**config.mk**
```make
export PLATFORM = asap7
export DESIGN_NAME = gray_ptr_rx_flat
export DESIGN_NICKNAME = d
export VERILOG_FILES = /design/src/rtl/gray_pkg.sv /design/src/rtl/gray_ptr_rx_if.sv /design/src/rtl/gray_bus_sync.sv /design/src/rtl/gray_ptr_rx.sv /design/src/flat_wrapper.sv
export SDC_FILE = /design/constraint.sdc
export NUM_CORES = 1
export LEC_CHECK = 0
export BUFFER_PORTS_ARGS = -buffer_cell BUFx2_ASAP7_75t_R
export CAP_MARGIN = 20
export CORE_MARGIN = 1
export CORE_UTILIZATION = 52
export CORNER = BC
export CTS_CLUSTER_SIZE = 16
export DETAILED_ROUTE_END_ITERATION = 10
export PLACE_DENSITY = 0.86
export SLEW_MARGIN = 20
export SYNTH_ARGS = -nofsm -noshare
export SYNTH_HDL_FRONTEND = slang
export SYNTH_HIERARCHICAL = 1
export SYNTH_MINIMUM_KEEP_SIZE = 0
export SYNTH_SLANG_ARGS = --single-unit
```
**constraint.sdc**
```tcl
# times in ps, capacitances in fF
create_clock -name clk -period 220 [get_ports clk]
set_clock_uncertainty 10 [all_clocks]
set_input_delay 55 -clock clk [delete_from_list [all_inputs] [get_ports clk]]
set_output_delay 55 -clock clk [all_outputs]
set_load 3 [all_outputs]
```
**src/rtl/gray_pkg.sv**
```systemverilog
// Shared Gray/binary pointer helpers for the dual-clock pointer path.
// Functions work on a zero-extended word so any pointer width up to GRAY_MAX_W can use them.
package gray_pkg;

    localparam int GRAY_MAX_W    = 32;
    localparam int GRAY_SYNC_MIN = 2;

    typedef logic [GRAY_MAX_W-1:0] gray_word_t;

    function automatic gray_word_t bin2gray(input gray_word_t b);
        return b ^ (b >> 1);
    endfunction

    // Zero upper bits leave the prefix XOR unchanged, so truncating the result is exact.
    function automatic gray_word_t gray2bin(input gray_word_t g);
        gray_word_t b;
        b[GRAY_MAX_W-1] = g[GRAY_MAX_W-1];
        for (int i = GRAY_MAX_W - 2; i >= 0; i--) begin
            b[i] = b[i+1] ^ g[i];
        end
        return b;
    endfunction

endpackage

```
**src/rtl/gray_ptr_rx_if.sv**
```systemverilog
// Consumer-facing read handshake and status of the Gray pointer receiver.
// master = consumer, slave = gray_ptr_rx.
interface gray_ptr_rx_if #(
    parameter int PTR_W = 4
);
    logic             rd_req;
    logic             rd_ack;
    logic [PTR_W-2:0] rd_addr;
    logic [PTR_W-1:0] level;
    logic             empty;

    modport master (
        output rd_req,
        input  rd_ack,
        input  rd_addr,
        input  level,
        input  empty
    );

    modport slave (
        input  rd_req,
        output rd_ack,
        output rd_addr,
        output level,
        output empty
    );
endinterface

```
**src/rtl/gray_bus_sync.sv**
```systemverilog
// Purpose: STAGES-deep flop chain synchronizing a Gray-coded bus into clk.
// Latency: STAGES clk edges from d to q.
// Backpressure: none; samples every cycle.
module gray_bus_sync #(
    parameter int W      = 4,
    parameter int STAGES = 2
) (
    input  logic         clk,
    input  logic         rst_n,
    input  logic [W-1:0] d,
    output logic [W-1:0] q
);

    logic [W-1:0] chain [STAGES];

    always_ff @(posedge clk or negedge rst_n) begin
        if (!rst_n) begin
            for (int i = 0; i < STAGES; i++) begin
                chain[i] <= '0;
            end
        end else begin
            chain[0] <= d;
            for (int i = 1; i < STAGES; i++) begin
                chain[i] <= chain[i-1];
            end
        end
    end

    assign q = chain[STAGES-1];

endmodule

```
**src/rtl/gray_ptr_rx.sv**
```systemverilog
// Purpose: read-side Gray pointer receiver (sync, decode, empty/level, rd handshake); GRAY_PTR_RX_STEP_CHECK_EN adds sticky step_err.
// Latency: gray_in -> wr_bin/empty/level in SYNC_STAGES+1 edges; rd_ack same cycle as rd_req, pointer moves on next edge.
// Backpressure: rd_req while empty is ignored (no ack); one ack per cycle while non-empty.
module gray_ptr_rx
    import gray_pkg::*;
#(
    parameter int PTR_W       = 4,
    parameter int SYNC_STAGES = 2
) (
    input  logic             clk,
    input  logic             rst_n,
    input  logic [PTR_W-1:0] gray_in,
    gray_ptr_rx_if.slave     rd_if,
    output logic [PTR_W-1:0] rd_gray,
    output logic [PTR_W-1:0] wr_bin,
    output logic             step_err
);

    // A single flop is never enough to resolve metastability.
    localparam int STAGES_EFF = (SYNC_STAGES < GRAY_SYNC_MIN) ? GRAY_SYNC_MIN : SYNC_STAGES;

    logic [PTR_W-1:0] g_sync;
    logic [PTR_W-1:0] wr_bin_q;
    logic [PTR_W-1:0] rd_bin_q;
    logic [PTR_W-1:0] rd_bin_nxt;
    logic [PTR_W-1:0] rd_gray_q;
    logic [PTR_W-1:0] level;
    logic             empty;
    logic             rd_ack;

    gray_bus_sync #(
        .W      (PTR_W),
        .STAGES (STAGES_EFF)
    ) u_sync (
        .clk   (clk),
        .rst_n (rst_n),
        .d     (gray_in),
        .q     (g_sync)
    );

    always_ff @(posedge clk or negedge rst_n) begin
        if (!rst_n) begin
            wr_bin_q  <= '0;
            rd_bin_q  <= '0;
            rd_gray_q <= '0;
        end else begin
            wr_bin_q  <= PTR_W'(gray2bin(gray_word_t'(g_sync)));
            rd_bin_q  <= rd_bin_nxt;
            rd_gray_q <= PTR_W'(bin2gray(gray_word_t'(rd_bin_nxt)));
        end
    end

    assign empty      = (wr_bin_q == rd_bin_q);
    assign level      = wr_bin_q - rd_bin_q;
    assign rd_ack     = rd_if.rd_req & ~empty;
    assign rd_bin_nxt = rd_bin_q + {{(PTR_W-1){1'b0}}, rd_ack};

    assign rd_if.rd_ack  = rd_ack;
    assign rd_if.rd_addr = rd_bin_q[PTR_W-2:0];
    assign rd_if.level   = level;
    assign rd_if.empty   = empty;
    assign rd_gray       = rd_gray_q;
    assign wr_bin        = wr_bin_q;

`ifdef GRAY_PTR_RX_STEP_CHECK_EN
    localparam logic [PTR_W-1:0] CAPACITY = {1'b1, {(PTR_W-1){1'b0}}};

    logic [PTR_W-1:0] g_prev;
    logic [PTR_W-1:0] g_diff;
    logic             multi_bit;
    logic             over_fill;
    logic             step_err_q;

    // More than one toggled bit between samples means the writer skipped a Gray step.
    assign g_diff    = g_sync ^ g_prev;
    assign multi_bit = |(g_diff & (g_diff - PTR_W'(1)));
    assign over_fill = (level > CAPACITY);

    always_ff @(posedge clk or negedge rst_n) begin
        if (!rst_n) begin
            g_prev     <= '0;
            step_err_q <= 1'b0;
        end else begin
            g_prev <= g_sync;
            if (multi_bit || over_fill) begin
                step_err_q <= 1'b1;
            end
        end
    end

    assign step_err = step_err_q;
`else
    assign step_err = 1'b0;
`endif

endmodule

```
**src/flat_wrapper.sv**
```systemverilog
// flat-port wrapper written by rule: the top's interface ports become plain ports
module gray_ptr_rx_flat import gray_pkg::*;
#(
    parameter int PTR_W       = 4,
    parameter int SYNC_STAGES = 2
)
  (clk, rst_n, gray_in, rd_gray, wr_bin, step_err, rd_if_rd_req, rd_if_rd_ack, rd_if_rd_addr, rd_if_level, rd_if_empty);
  gray_ptr_rx_if #(.PTR_W(PTR_W)) rd_if_i ();
  input  logic clk;
  input  logic rst_n;
  input  logic [PTR_W-1:0] gray_in;
  output logic [PTR_W-1:0] rd_gray;
  output logic [PTR_W-1:0] wr_bin;
  output logic step_err;
  input wire logic [$bits(rd_if_i.rd_req)-1:0] rd_if_rd_req;
  output wire logic [$bits(rd_if_i.rd_ack)-1:0] rd_if_rd_ack;
  output wire logic [$bits(rd_if_i.rd_addr)-1:0] rd_if_rd_addr;
  output wire logic [$bits(rd_if_i.level)-1:0] rd_if_level;
  output wire logic [$bits(rd_if_i.empty)-1:0] rd_if_empty;
  assign rd_if_i.rd_req = rd_if_rd_req;
  assign rd_if_rd_ack = rd_if_i.rd_ack;
  assign rd_if_rd_addr = rd_if_i.rd_addr;
  assign rd_if_level = rd_if_i.level;
  assign rd_if_empty = rd_if_i.empty;
  gray_ptr_rx #(.PTR_W(PTR_W), .SYNC_STAGES(SYNC_STAGES)) u_core (.clk(clk), .rst_n(rst_n), .gray_in(gray_in), .rd_if(rd_if_i), .rd_gray(rd_gray), .wr_bin(wr_bin), .step_err(step_err));
endmodule
```
**asap7_excerpts/config.mk**
```make
# From asap7/config.mk (excerpt)
# A value set with ?= is a default, which the design's own settings replace.
export DONT_USE_CELLS          = *x1p*_ASAP7* *xp*_ASAP7*
export DONT_USE_CELLS          += SDF* ICG*
export IO_PLACER_H             ?= M4
export IO_PLACER_V             ?= M5
export MIN_ROUTING_LAYER       ?= M2
export MIN_CLK_ROUTING_LAYER   ?= M4
export MAX_ROUTING_LAYER       ?= M7
```
**asap7_excerpts/tech.lef**
```lef
# From asap7/lef/asap7_tech_1x_201209.lef (excerpt)
LAYER M2
  TYPE ROUTING ;
  DIRECTION HORIZONTAL ;
  WIDTH 0.018 ;
  PITCH 0.045 0.036 ;
END M2
LAYER M3
  TYPE ROUTING ;
  DIRECTION VERTICAL ;
  PITCH 0.036 ;
  WIDTH 0.018 ;
END M3
LAYER M4
  TYPE ROUTING ;
  DIRECTION HORIZONTAL ;
  PITCH 0.048 ;
  WIDTH 0.024 ;
END M4
LAYER M5
  TYPE ROUTING ;
  DIRECTION VERTICAL ;
  PITCH 0.048 ;
  WIDTH 0.024 ;
END M5
LAYER M6
  TYPE ROUTING ;
  DIRECTION HORIZONTAL ;
  PITCH 0.064 ;
  WIDTH 0.032 ;
END M6
LAYER M7
  TYPE ROUTING ;
  DIRECTION VERTICAL ;
  PITCH 0.064 ;
  WIDTH 0.032 ;
  TYPE ROUTING ;
  DIRECTION VERTICAL ;
END M7
# From asap7/lef/asap7sc7p5t_28_R_1x_220121a.lef (excerpt)
SITE asap7sc7p5t
  CLASS CORE ;
  SIZE 0.054 BY 0.270 ;
END asap7sc7p5t
```
**asap7_excerpts/setRC.tcl**
```tcl
# From asap7/setRC.tcl (excerpt)
# Resistance in kohm and capacitance in fF, per um of wire. Final timing uses extracted values instead.
set_layer_rc -layer M2 -resistance 4.62311E-02 -capacitance 1.84542E-01
set_layer_rc -layer M3 -resistance 3.63251E-02 -capacitance 1.53955E-01
set_layer_rc -layer M4 -resistance 2.03083E-02 -capacitance 1.89434E-01
set_layer_rc -layer M5 -resistance 1.93005E-02 -capacitance 1.71593E-01
set_layer_rc -layer M6 -resistance 1.18619E-02 -capacitance 1.76146E-01
set_layer_rc -layer M7 -resistance 1.25311E-02 -capacitance 1.47030E-01
set_wire_rc -signal -resistance 3.23151E-02 -capacitance 1.73323E-01
set_wire_rc -clock -resistance 5.13971E-02 -capacitance 1.44549E-01
```
**asap7_excerpts/cells.lib**
```liberty
/* Excerpt of the cell library that the flow read, with its values unchanged. Cells: for some kinds
   of gate, the type with the most instances after synthesis (run 1). Some cells of the worst setup
   path after layout (run 1) are included. Some of that path's arcs have their delay table, with
   only the index points near the path's slews and loads. Further tables are examples, with their
   first few index points only. Units and nominal conditions, the same in each file, are given once.
   Other cells, attributes and tables are omitted. */
/* asap7/lib/NLDM/asap7sc7p5t_INVBUF_RVT_FF_nldm_220122.lib.gz */
library (asap7sc7p5t_INVBUF_RVT_FF_nldm_211120) {
  delay_model : table_lookup;
  capacitive_load_unit (1,ff);
  leakage_power_unit : "1pW";
  time_unit : "1ps";
  voltage_unit : "1V";
  nom_temperature : 0;
  nom_voltage : 0.77;
  operating_conditions (PVT_0P77V_0C) {
    process : 1;
    temperature : 0;
    voltage : 0.77;
  }
  lu_table_template (delay_template_7x7_x1) {
    variable_1 : input_net_transition;
    variable_2 : total_output_net_capacitance;
  }
  cell (BUFx2_ASAP7_75t_R) {
    area : 0.0729;
    leakage_power () {
      value : 86.9786;
    }
    pin (Y) {
      direction : output;
      function : "A";
    }
    pin (A) {
      direction : input;
      capacitance : 0.577042;
    }
  }
  cell (BUFx6f_ASAP7_75t_R) {
    area : 0.1458;
    pin (Y) {
      direction : output;
      function : "A";
      timing () {
        related_pin : "A";
        timing_sense : positive_unate;
        timing_type : combinational;
        cell_rise (delay_template_7x7_x1) {
          index_1 ("5, 10");
          index_2 ("2.88, 5.76");
          values ( \
            "11.1796, 12.8783", \
            "12.7552, 14.4453" \
          );
        }
      }
    }
    pin (A) {
      direction : input;
      capacitance : 1.33316;
    }
  }
  cell (INVx1_ASAP7_75t_R) {
    area : 0.04374;
    leakage_power () {
      value : 32.6162;
    }
    pin (Y) {
      direction : output;
      function : "!A";
    }
    pin (A) {
      direction : input;
      capacitance : 0.683716;
    }
  }
  cell (INVx2_ASAP7_75t_R) {
    area : 0.05832;
    pin (Y) {
      direction : output;
      function : "!A";
      timing () {
        related_pin : "A";
        timing_sense : negative_unate;
        timing_type : combinational;
        cell_rise (delay_template_7x7_x1) {
          index_1 ("20, 40");
          index_2 ("1.44, 2.88");
          values ( \
            "8.25895, 11.2629", \
            "10.978, 14.9511" \
          );
        }
      }
    }
    pin (A) {
      direction : input;
      capacitance : 1.32045;
    }
  }
}
/* asap7/lib/NLDM/asap7sc7p5t_SIMPLE_RVT_FF_nldm_211120.lib.gz */
library (asap7sc7p5t_SIMPLE_RVT_FF_nldm_250407) {
  lu_table_template (delay_template_7x7) {
    variable_1 : input_net_transition;
    variable_2 : total_output_net_capacitance;
  }
  cell (AND2x4_ASAP7_75t_R) {
    area : 0.1458;
    pin (Y) {
      direction : output;
      function : "(A * B)";
      timing () {
        related_pin : "B";
        timing_sense : positive_unate;
        timing_type : combinational;
        cell_rise (delay_template_7x7) {
          index_1 ("5, 10, 20");
          index_2 ("2.88, 5.76");
          values ( \
            "14.0492, 16.5452", \
            "15.5063, 17.9984", \
            "18.0845, 20.5913" \
          );
        }
      }
    }
    pin (A) {
      direction : input;
      capacitance : 1.12829;
    }
    pin (B) {
      direction : input;
      capacitance : 1.0873;
    }
  }
  cell (XOR2x2_ASAP7_75t_R) {
    area : 0.16038;
    cell_leakage_power : 157.72;
    leakage_power () {
      value : 157.72;
    }
    pin (Y) {
      direction : output;
      function : "(A * !B) + (!A * B)";
      timing () {
        related_pin : "A";
        timing_sense : non_unate;
        timing_type : combinational;
        cell_rise (delay_template_7x7) {
          index_1 ("20, 40");
          index_2 ("1.44, 2.88");
          values ( \
            "27.5547, 30.1879", \
            "31.3886, 34.001" \
          );
        }
      }
    }
    pin (A) {
      direction : input;
      capacitance : 0.995826;
    }
    pin (B) {
      direction : input;
      capacitance : 1.08174;
    }
  }
}
/* asap7/lib/NLDM/asap7sc7p5t_SEQ_RVT_FF_nldm_220123.lib */
library (asap7sc7p5t_SEQ_RVT_FF_nldm_220123) {
  lu_table_template (delay_template_7x7) {
    variable_1 : input_net_transition;
    variable_2 : total_output_net_capacitance;
  }
  power_lut_template (passive_power_template_7x1) {
    variable_1 : input_transition_time;
  }
  cell (DFFASRHQNx1_ASAP7_75t_R) {
    area : 0.37908;
    leakage_power () {
      value : 190.671;
    }
    pin (QN) {
      direction : output;
      function : "IQN";
      timing () {
        related_pin : "CLK";
        timing_sense : non_unate;
        timing_type : rising_edge;
        cell_fall (delay_template_7x7) {
          index_1 ("20, 40");
          index_2 ("1.44, 2.88");
          values ( \
            "44.7739, 51.0991", \
            "48.9207, 55.2367" \
          );
        }
      }
    }
    pin (CLK) {
      direction : input;
      capacitance : 0.503152;
      internal_power () {
        when : "(!D * !RESETN * !SETN * !QN)";
        rise_power (passive_power_template_7x1) {
          index_1 ("5, 10");
          values ( \
            "0.3345, 0.32966" \
          );
        }
      }
    }
    pin (D) {
      direction : input;
      capacitance : 0.623429;
    }
    pin (RESETN) {
      direction : input;
      capacitance : 0.802909;
    }
    pin (SETN) {
      direction : input;
      capacitance : 1.16446;
    }
    ff (IQN,IQNN) {
      clear : "!SETN";
      clocked_on : "CLK";
      next_state : "!D";
      preset : "!RESETN";
    }
  }
}
```
==> Use of the excerpt's cells after synthesis (run 1) <==
{ "synth_cell_usage": {"columns": ["cell", "count", "total_area_um2"], "rows": [
  ["DFFASRHQNx1", 19, 7.203],
  ["INVx1", 14, 0.612],
  ["XOR2x2", 7, 1.123],
  ["BUFx2", 5, 0.364],
  ["AND2x4", 1, 0.146],
  ["BUFx6f", 1, 0.146],
  ["types not in the excerpt (16)", 32, 3.455],
  ["total", 79, 13.049]
]} }

==> Slew, load and delay along the final worst setup path (run 1) <==
Loads are pin plus wire capacitance. Wire resistance can move a delay away from a plain table lookup.
{ "layout_launch": {"path_kind": "reg-to-output", "launch_clk_at_ps": 32.6} }
{ "layout_path_arcs": {"columns": ["cell", "pins", "edges", "wire_delay_in_ps", "input_transition_ps", "fanout", "output_load_fF", "arc_delay_ps", "t_out_ps"], "rows": [
  ["DFFASRHQNx1", "CLK to QN", "rise to fall", 0.0, 22.7, 2, 2.26, 48.8, 81.4],
  ["INVx2", "A to Y", "fall to rise", 0.1, 24.0, 2, 1.92, 9.8, 91.4],
  ["AND2x4", "B to Y", "rise to rise", 0.1, 11.9, 1, 1.83, 15.1, 106.6],
  ["FAx1", "CI to CON", "rise to fall", 0.2, 7.0, 1, 2.09, 17.3, 124.0],
  ["FAx1", "A to CON", "fall to rise", 0.1, 32.3, 1, 1.03, 22.0, 146.1],
  ["XOR2x2", "A to Y", "rise to rise", 0.1, 30.4, 1, 1.39, 29.4, 175.6],
  ["BUFx6f", "A to Y", "rise to rise", 0.1, 9.0, 1, 3.17, 12.5, 188.2]
]} }
{ "layout_capture": {"arrival_time_ps": 188.5, "t_required_ps": 155.0, "setup_slack_ps": -33.5} }

==> results of run 1 <==
-- through the flow --
step,setup slack (ps),power (mW),util,setup TNS [ps],std cells
final,-33.5,0.689,0.728,-126,162
after detailed placement,3.40,0.565,0.687,0,154
after CTS,-33.9,0.682,0.726,-125,162
after global routing,-40.6,0.712,0.728,-158,162
after global placement,6.02,0.559,0.687,0,154
after floorplan,-3.22,0.460,-,-4.75,96
-- kinds of logic after synthesis --
logic type | Yosys count | synth area share
adders and majority gates | 2 | 0.0313
AOI/OAI and AO/OA | 5 | 0.0391
DFF | 19 | 0.552
and+or+nand+nor | 9 | 0.0726
buffers and inverters | 28 | 0.131
xor gates and xnor gates | 13 | 0.164
other | 3 | 0.0101
-- path summary, 6_finish.rpt --
| path | startpoint | end |
|---|---|---|
| max in group asynchronous | rst_n | u_core/rd_bin_q[0] |
| min in group asynchronous | rst_n | u_core/rd_gray[2] |
| min reg2reg | u_core/u_sync/chain[5] | u_core/u_sync/q[1] |
| max | u_core/rd_bin_q[0] | rd_if_level[3] |
| max reg2reg | u_core/rd_bin_q[1] | u_core/rd_bin_q[0] |
| min | gray_in[3] | u_core/u_sync/chain[7] |
-- flip-flops by register name, indices dropped and copies added, names as in the netlist --
signal,count
u_core/rd_bin_q,4
u_core/u_sync/q,4
u_core/wr_bin,4
u_core/u_sync/chain,4
u_core/rd_gray,3
-- placed cells by master (no fill, tap or decap) --
cell	n
AND2x2	2
AND2x4	2
AO21x1	1
AO21x2	1
BUFx12	1
BUFx2	21
BUFx3	11
BUFx6f	3
DFFASRHQNx1	19
FAx1	2
INVx1	12
INVx2	2
INVx3	8
NOR3x1	1
OA21x2	2
OAI21x1	1
OR2x2	1
OR3x1	2
OR4x2	1
TIEHIx1	19
TIELOx1	1
XNOR2x1	3
XNOR2x2	2
XOR2x1	1
XOR2x2	7
-- power by group through the flow --
stage	logic (mW)	registers [mW]	clock network (mW)
finish	0.417	0.184	0.0890
floorplan	0.267	0.194	0
global placement	0.373	0.186	0
CTS	0.408	0.184	0.0900
detailed placement	0.379	0.187	0
global route	0.431	0.186	0.0941
-- metal layers --
metal  part of all wire  vias up  global-route usage
M6                    0        0                   0
M7                    0        -                   0
M1                    -      278                   -
M5                0.047        0              0.0250
M3                 0.51       48               0.112
M4                0.099       14              0.0278
M2                 0.34      410              0.0995
-- critical path: stages, from the launching register on --
cell and delay, ps:
DFFASRHQNx1 49, INVx2 10, AND2x4 15, FAx1 17
FAx1 22, XOR2x2 29, BUFx6f 13
-- timing repair --
item,in CTS,in global routing
setup buffers,4,0
endpoints found under the setup margin,5,5
gates resized for setup,8,1
pin swaps,3,3
hold buffers,0,0
-- cell type report --
type | instances | area [um^2]
Clock buffer | 4 | 0.452
Inverter | 22 | 1.22
Tap cell | 36 | 1.05
Sequential cell | 19 | 7.20
Tie cell | 20 | 0.875
Timing Repair Buffer | 32 | 2.71
Multi-Input combinational cell | 29 | 4.07
Fill cell | 114 | 6.56
==> flow_metrics.py, run 1 <==
metrics = {
    "status": {
        "status": "finished with violations",
        "violations": "setup timing",
    },
    "clock_network": {
        "clkSinkCount": 19,
        "cts-root-to-sink-buffers": 2,
        "cts.reportedPaths.clkPinSlew_ps": 24,
        "root_buffer": "BUFx2",
        "insertion_delay_ps": 34,
        "htreeDepth": 1,
        "cts_buffers": 3,
        "cts_tree": "built",
    },
    "min_path": {
        "worstHoldPathCells": 1,
        "hp-class": "in -> reg",
    },
    "timing": {
        "fin_hold_ws_ps": 7.06,
        "rsz0062_at_grt": "true",
        "hold_viol": 0,
        "final_max_slew_viol_count": 0,
        "period_share": 1.15,
        "achievable-frequency_ghz": 3.95,
        "tightest_slew_ps": 61.7,
        "slew_headroom": 0.807,
        "setup_viol": 5,
        "min_period_ps": 253,
        "layout_setup_ws_ps": -33.5,
    },
    "routing": {
        "finalWirelength_um": 191,
        "wl_m3_um": 98,
        "via_per_inst": 4.63,
        "vias": 750,
        "wire_per_inst_um": 1.18,
        "drc": 0,
        "drt_iter0_drc": 19,
        "wl_m4_um": 19,
        "drtAntennaViolNets": 0,
        "wirelength_m2_um": 64,
        "firstDrtPassIters": 2,
    },
    "power": {
        "switching_power_mw": 0.251,
        "powerDensity_nw_per_um2": 39200,
        "power_frac_comb": 0.605,
        "p_leak_nw": 8.79,
        "irDropWorstVdd_mv": 18.9,
        "p_int_mw": 0.438,
        "swShare": 0.364,
        "p_clk_frac": 0.129,
        "seq_power_share": 0.266,
    },
    "layout": {
        "n_antenna_cell": 0,
        "fin_area_um2": 17.6,
        "syn_to_final_growth_pct": 34.7,
        "nets": 136,
        "drive_gt1_frac": 0.508,
    },
    "logic_synthesis": {
        "synth_warnings": 34,
        "synth_top_area_share": 0.552,
        "ys_seq_area_frac": 0.552,
        "synth_area_um2": 13.0,
        "yosys.area.top_type": "DFFASRHQNx1",
        "synth.top_cells.by_count": "DFFASRHQNx1, INVx1, INVx3",
        "ys_top_cells_by_area": "DFFASRHQNx1, XOR2x2, INVx1",
        "yosysMostFrequentCell": "DFFASRHQNx1",
        "syn_avg_cell_area_um2": 0.165,
        "synthFlopType": "DFFASRHQNx1",
        "async_flop_share": 1.00,
        "ys_seq_elements": 19,
        "post_synth_num_cell_types": 22,
        "syn-instance-count": 79,
    },
    "floorplan": {
        "start_util": 0.540,
        "design.die.area_um2": 49.1,
        "fp.dieH_um": 7.01,
        "core_um2": 24.1,
        "top_level_ports": 25,
        "rows": 18,
        "die_w_um": 7.01,
    },
    "global_routing": {
        "grt_util_all_layers": 0.0536,
        "grt_max_degree": 20,
        "grt_pass1_vias": 732,
        "grt-ovfl-total": 0,
        "grt_pass1_wl_um": 327,
    },
    "placed_design": {
        "place_congestion": 0.466,
        "port_buffers": 23,
        "placed_area_um2": 16.6,
        "hpwlAfterDp_um": 152,
    },
    "critical_path": {
        "worst-r2r-cell-count": 6,
        "cp.required_ps": 155,
        "critPathKind": "reg -> out",
        "worst-endpoint-arrival_ps": 188,
        "worstPathMaxFanout": 2,
        "setup.worst_path.end_class": "output port",
        "startpoint_type": "flip-flop",
        "rrSetupSlack_ps": 36,
    },
    "run": {
        "cap_viol_max_count": 0,
    },
}
No activity file was read; power rests on OpenSTA's default activity.
==> inputs of run 2 (changes only) <==
CORE_UTILIZATION = 55   (was 52)
CTS_BUF_LIST = BUFx2_ASAP7_75t_R BUFx4_ASAP7_75t_R BUFx8_ASAP7_75t_R   (was not set)
PLACE_DENSITY = 0.89   (was 0.86)
==> run 2 against run 1 <==
  * The flow still finishes with violations (setup timing)
  * Register-to-register slack got worse by 6 ps
  * Worst setup slack got worse by 1.7 ps
  * Routed wire length rose by 10%
  * Power fell by 2.6%
  * Via count rose by 4.9%
  * Cell count did not move
==> flow_metrics.py, run 2 (synthesized netlist as in run 1, its figures left out) <==
metrics = {
    "critical_path": {
        "cp.required_ps": 155,
        "worstPathMaxFanout": 2,
        "startpoint_type": "flip-flop",
        "setup.worst_path.end_class": "output port",
        "worst-endpoint-arrival_ps": 190,
        "rrSetupSlack_ps": 31,
        "reg2reg_from": "u_core/wr_bin[0]",
        "max_stage_delay_ps": 49,
        "critPathKind": "reg -> out",
        "path_cells": "INVx2 > AND2x4 > FAx1 > FAx1 > XOR2x2 > BUFx6f",
        "critPathBufInv": 2,
        "path_common_cell": "FAx1",
        "path_depth": 6,
        "critPathTopFamily": "flip-flops",
        "worst-r2r-cell-count": 6,
        "critPathSlowestCell": "DFFASRHQNx1",
        "reg2reg_to": "u_core/rd_gray[1]",
    },
    "timing": {
        "min_period_ps": 255,
        "final_max_slew_viol_count": 0,
        "layout_setup_ws_ps": -35.2,
        "tightest_slew_ps": 62.4,
        "period_share": 1.16,
        "achievable-frequency_ghz": 3.92,
        "rsz0062_at_grt": "true",
        "setup_viol": 5,
        "hold_viol": 0,
        "slew_headroom": 0.805,
    },
    "layout": {
        "fin_area_um2": 17.5,
        "seqCellArea_um2": 7.20,
        "fin_util": 0.795,
        "nFillCells": 98,
        "syn_to_final_growth_pct": 34.4,
        "drive_gt1_frac": 0.516,
        "final_cell_mix": "BUFx2, DFFASRHQNx1, TIEHIx1",
        "n_antenna_cell": 0,
        "nets": 138,
        "fin_cells": 162,
        "multi_input_area_um2": 4.07,
        "layout_commonest_cell": "BUFx2",
    },
    "global_routing": {
        "grt_pass1_wl_um": 362,
        "grt_pass1_vias": 816,
        "grt_util_all_layers": 0.0614,
        "grt-ovfl-total": 0,
        "grt_max_degree": 20,
    },
    "min_path": {
        "worstHoldPathCells": 1,
        "hp-class": "in -> reg",
        "min_from": "gray_in[0]",
        "holdPathEnd": "u_core/u_sync/chain[4]",
    },
    "clock_network": {
        "cts_hold_buf": 0,
        "htreeDepth": 1,
        "clkSinkCount": 19,
        "cts_buffers": 3,
        "root_buffer": "BUFx2",
        "cts-root-to-sink-buffers": 2,
        "cts_tree": "built",
        "insertion_delay_ps": 33,
        "cts.reportedPaths.clkPinSlew_ps": 23,
    },
    "placed_design": {
        "place_congestion": 0.469,
        "port_buffers": 23,
        "hpwlAfterDp_um": 156,
        "post-place-cells": 151,
        "preCtsSetupSlack_ps": -0.820,
        "placed_area_um2": 16.4,
    },
    "routing": {
        "vias": 787,
        "finalWirelength_um": 211,
        "firstDrtPassIters": 2,
        "wl_m3_um": 110,
        "drc": 0,
        "via_per_inst": 4.86,
        "drtAntennaViolNets": 0,
        "wirelength_m2_um": 70,
        "wire_per_inst_um": 1.30,
        "wl_m4_um": 21,
        "drt_iter0_drc": 26,
    },
    "floorplan": {
        "top_level_ports": 25,
        "design.die.area_um2": 47.2,
        "fp.dieH_um": 6.87,
        "core_um2": 22.1,
        "rows": 17,
        "start_util": 0.592,
        "die_w_um": 6.87,
    },
    "power": {
        "irDropWorstVdd_mv": 14.5,
        "powerDensity_nw_per_um2": 38300,
        "p_leak_nw": 8.84,
    },
    "status": {
        "status": "finished with violations",
        "violations": "setup timing",
    },
    "run": {
        "cap_viol_max_count": 0,
    },
}
[run 2: worst max-delay path by stage]
stage	start	end	slack (ps)
floorplan	u_core/rd_bin_q[0]	rd_if_level[3]	-3
global placement	u_core/rd_bin_q[0]	rd_if_level[3]	3
detailed placement	u_core/rd_bin_q[0]	rd_if_level[3]	-0.8
CTS	u_core/rd_bin_q[0]	rd_if_level[3]	-36
global route	u_core/rd_bin_q[0]	rd_if_level[3]	-42
finish	u_core/rd_bin_q[0]	rd_if_level[3]	-35
[run 2: stage by stage]
| step | hold slack [ps] | setup TNS [ps] | total power [mW] |
|---|---|---|---|
| final | 7.59 | -122 | 0.671 |
| after detailed placement | 24.7 | -0.820 | 0.557 |
| after global placement | 24.6 | 0 | 0.549 |
| after CTS | 7.08 | -133 | 0.668 |
| after global routing | 5.95 | -153 | 0.692 |
| after floorplan | 24.3 | -4.75 | 0.460 |
[run 2: repair_timing]
item | in CTS | in global routing
setup buffers | 6 | 1
resized for setup | 10 | 0
setup endpoints to repair | 5 | 5
pin swaps | 4 | 3
[run 2: layout make-up]
type	instances	area share
Clock buffer	4	0.0166
Tie cell	20	0.0499
Multi-Input combinational cell	29	0.232
Timing Repair Buffer	34	0.165
Sequential cell	19	0.411
Tap cell	34	0.0565
Inverter	22	0.0698
[run 2: where the power goes]
part           internal [mW]  switching, mW
registers              0.162         0.0203
logic                  0.232          0.193
clock network         0.0243         0.0392
[run 2: metal layers]
layer,vias up,track usage,share of wire
M3,61,0.130,0.52
M5,0,0.0289,0.047
M4,13,0.0274,0.10
M6,0,0,0
M7,-,0,0
M1,284,-,-
M2,429,0.115,0.33
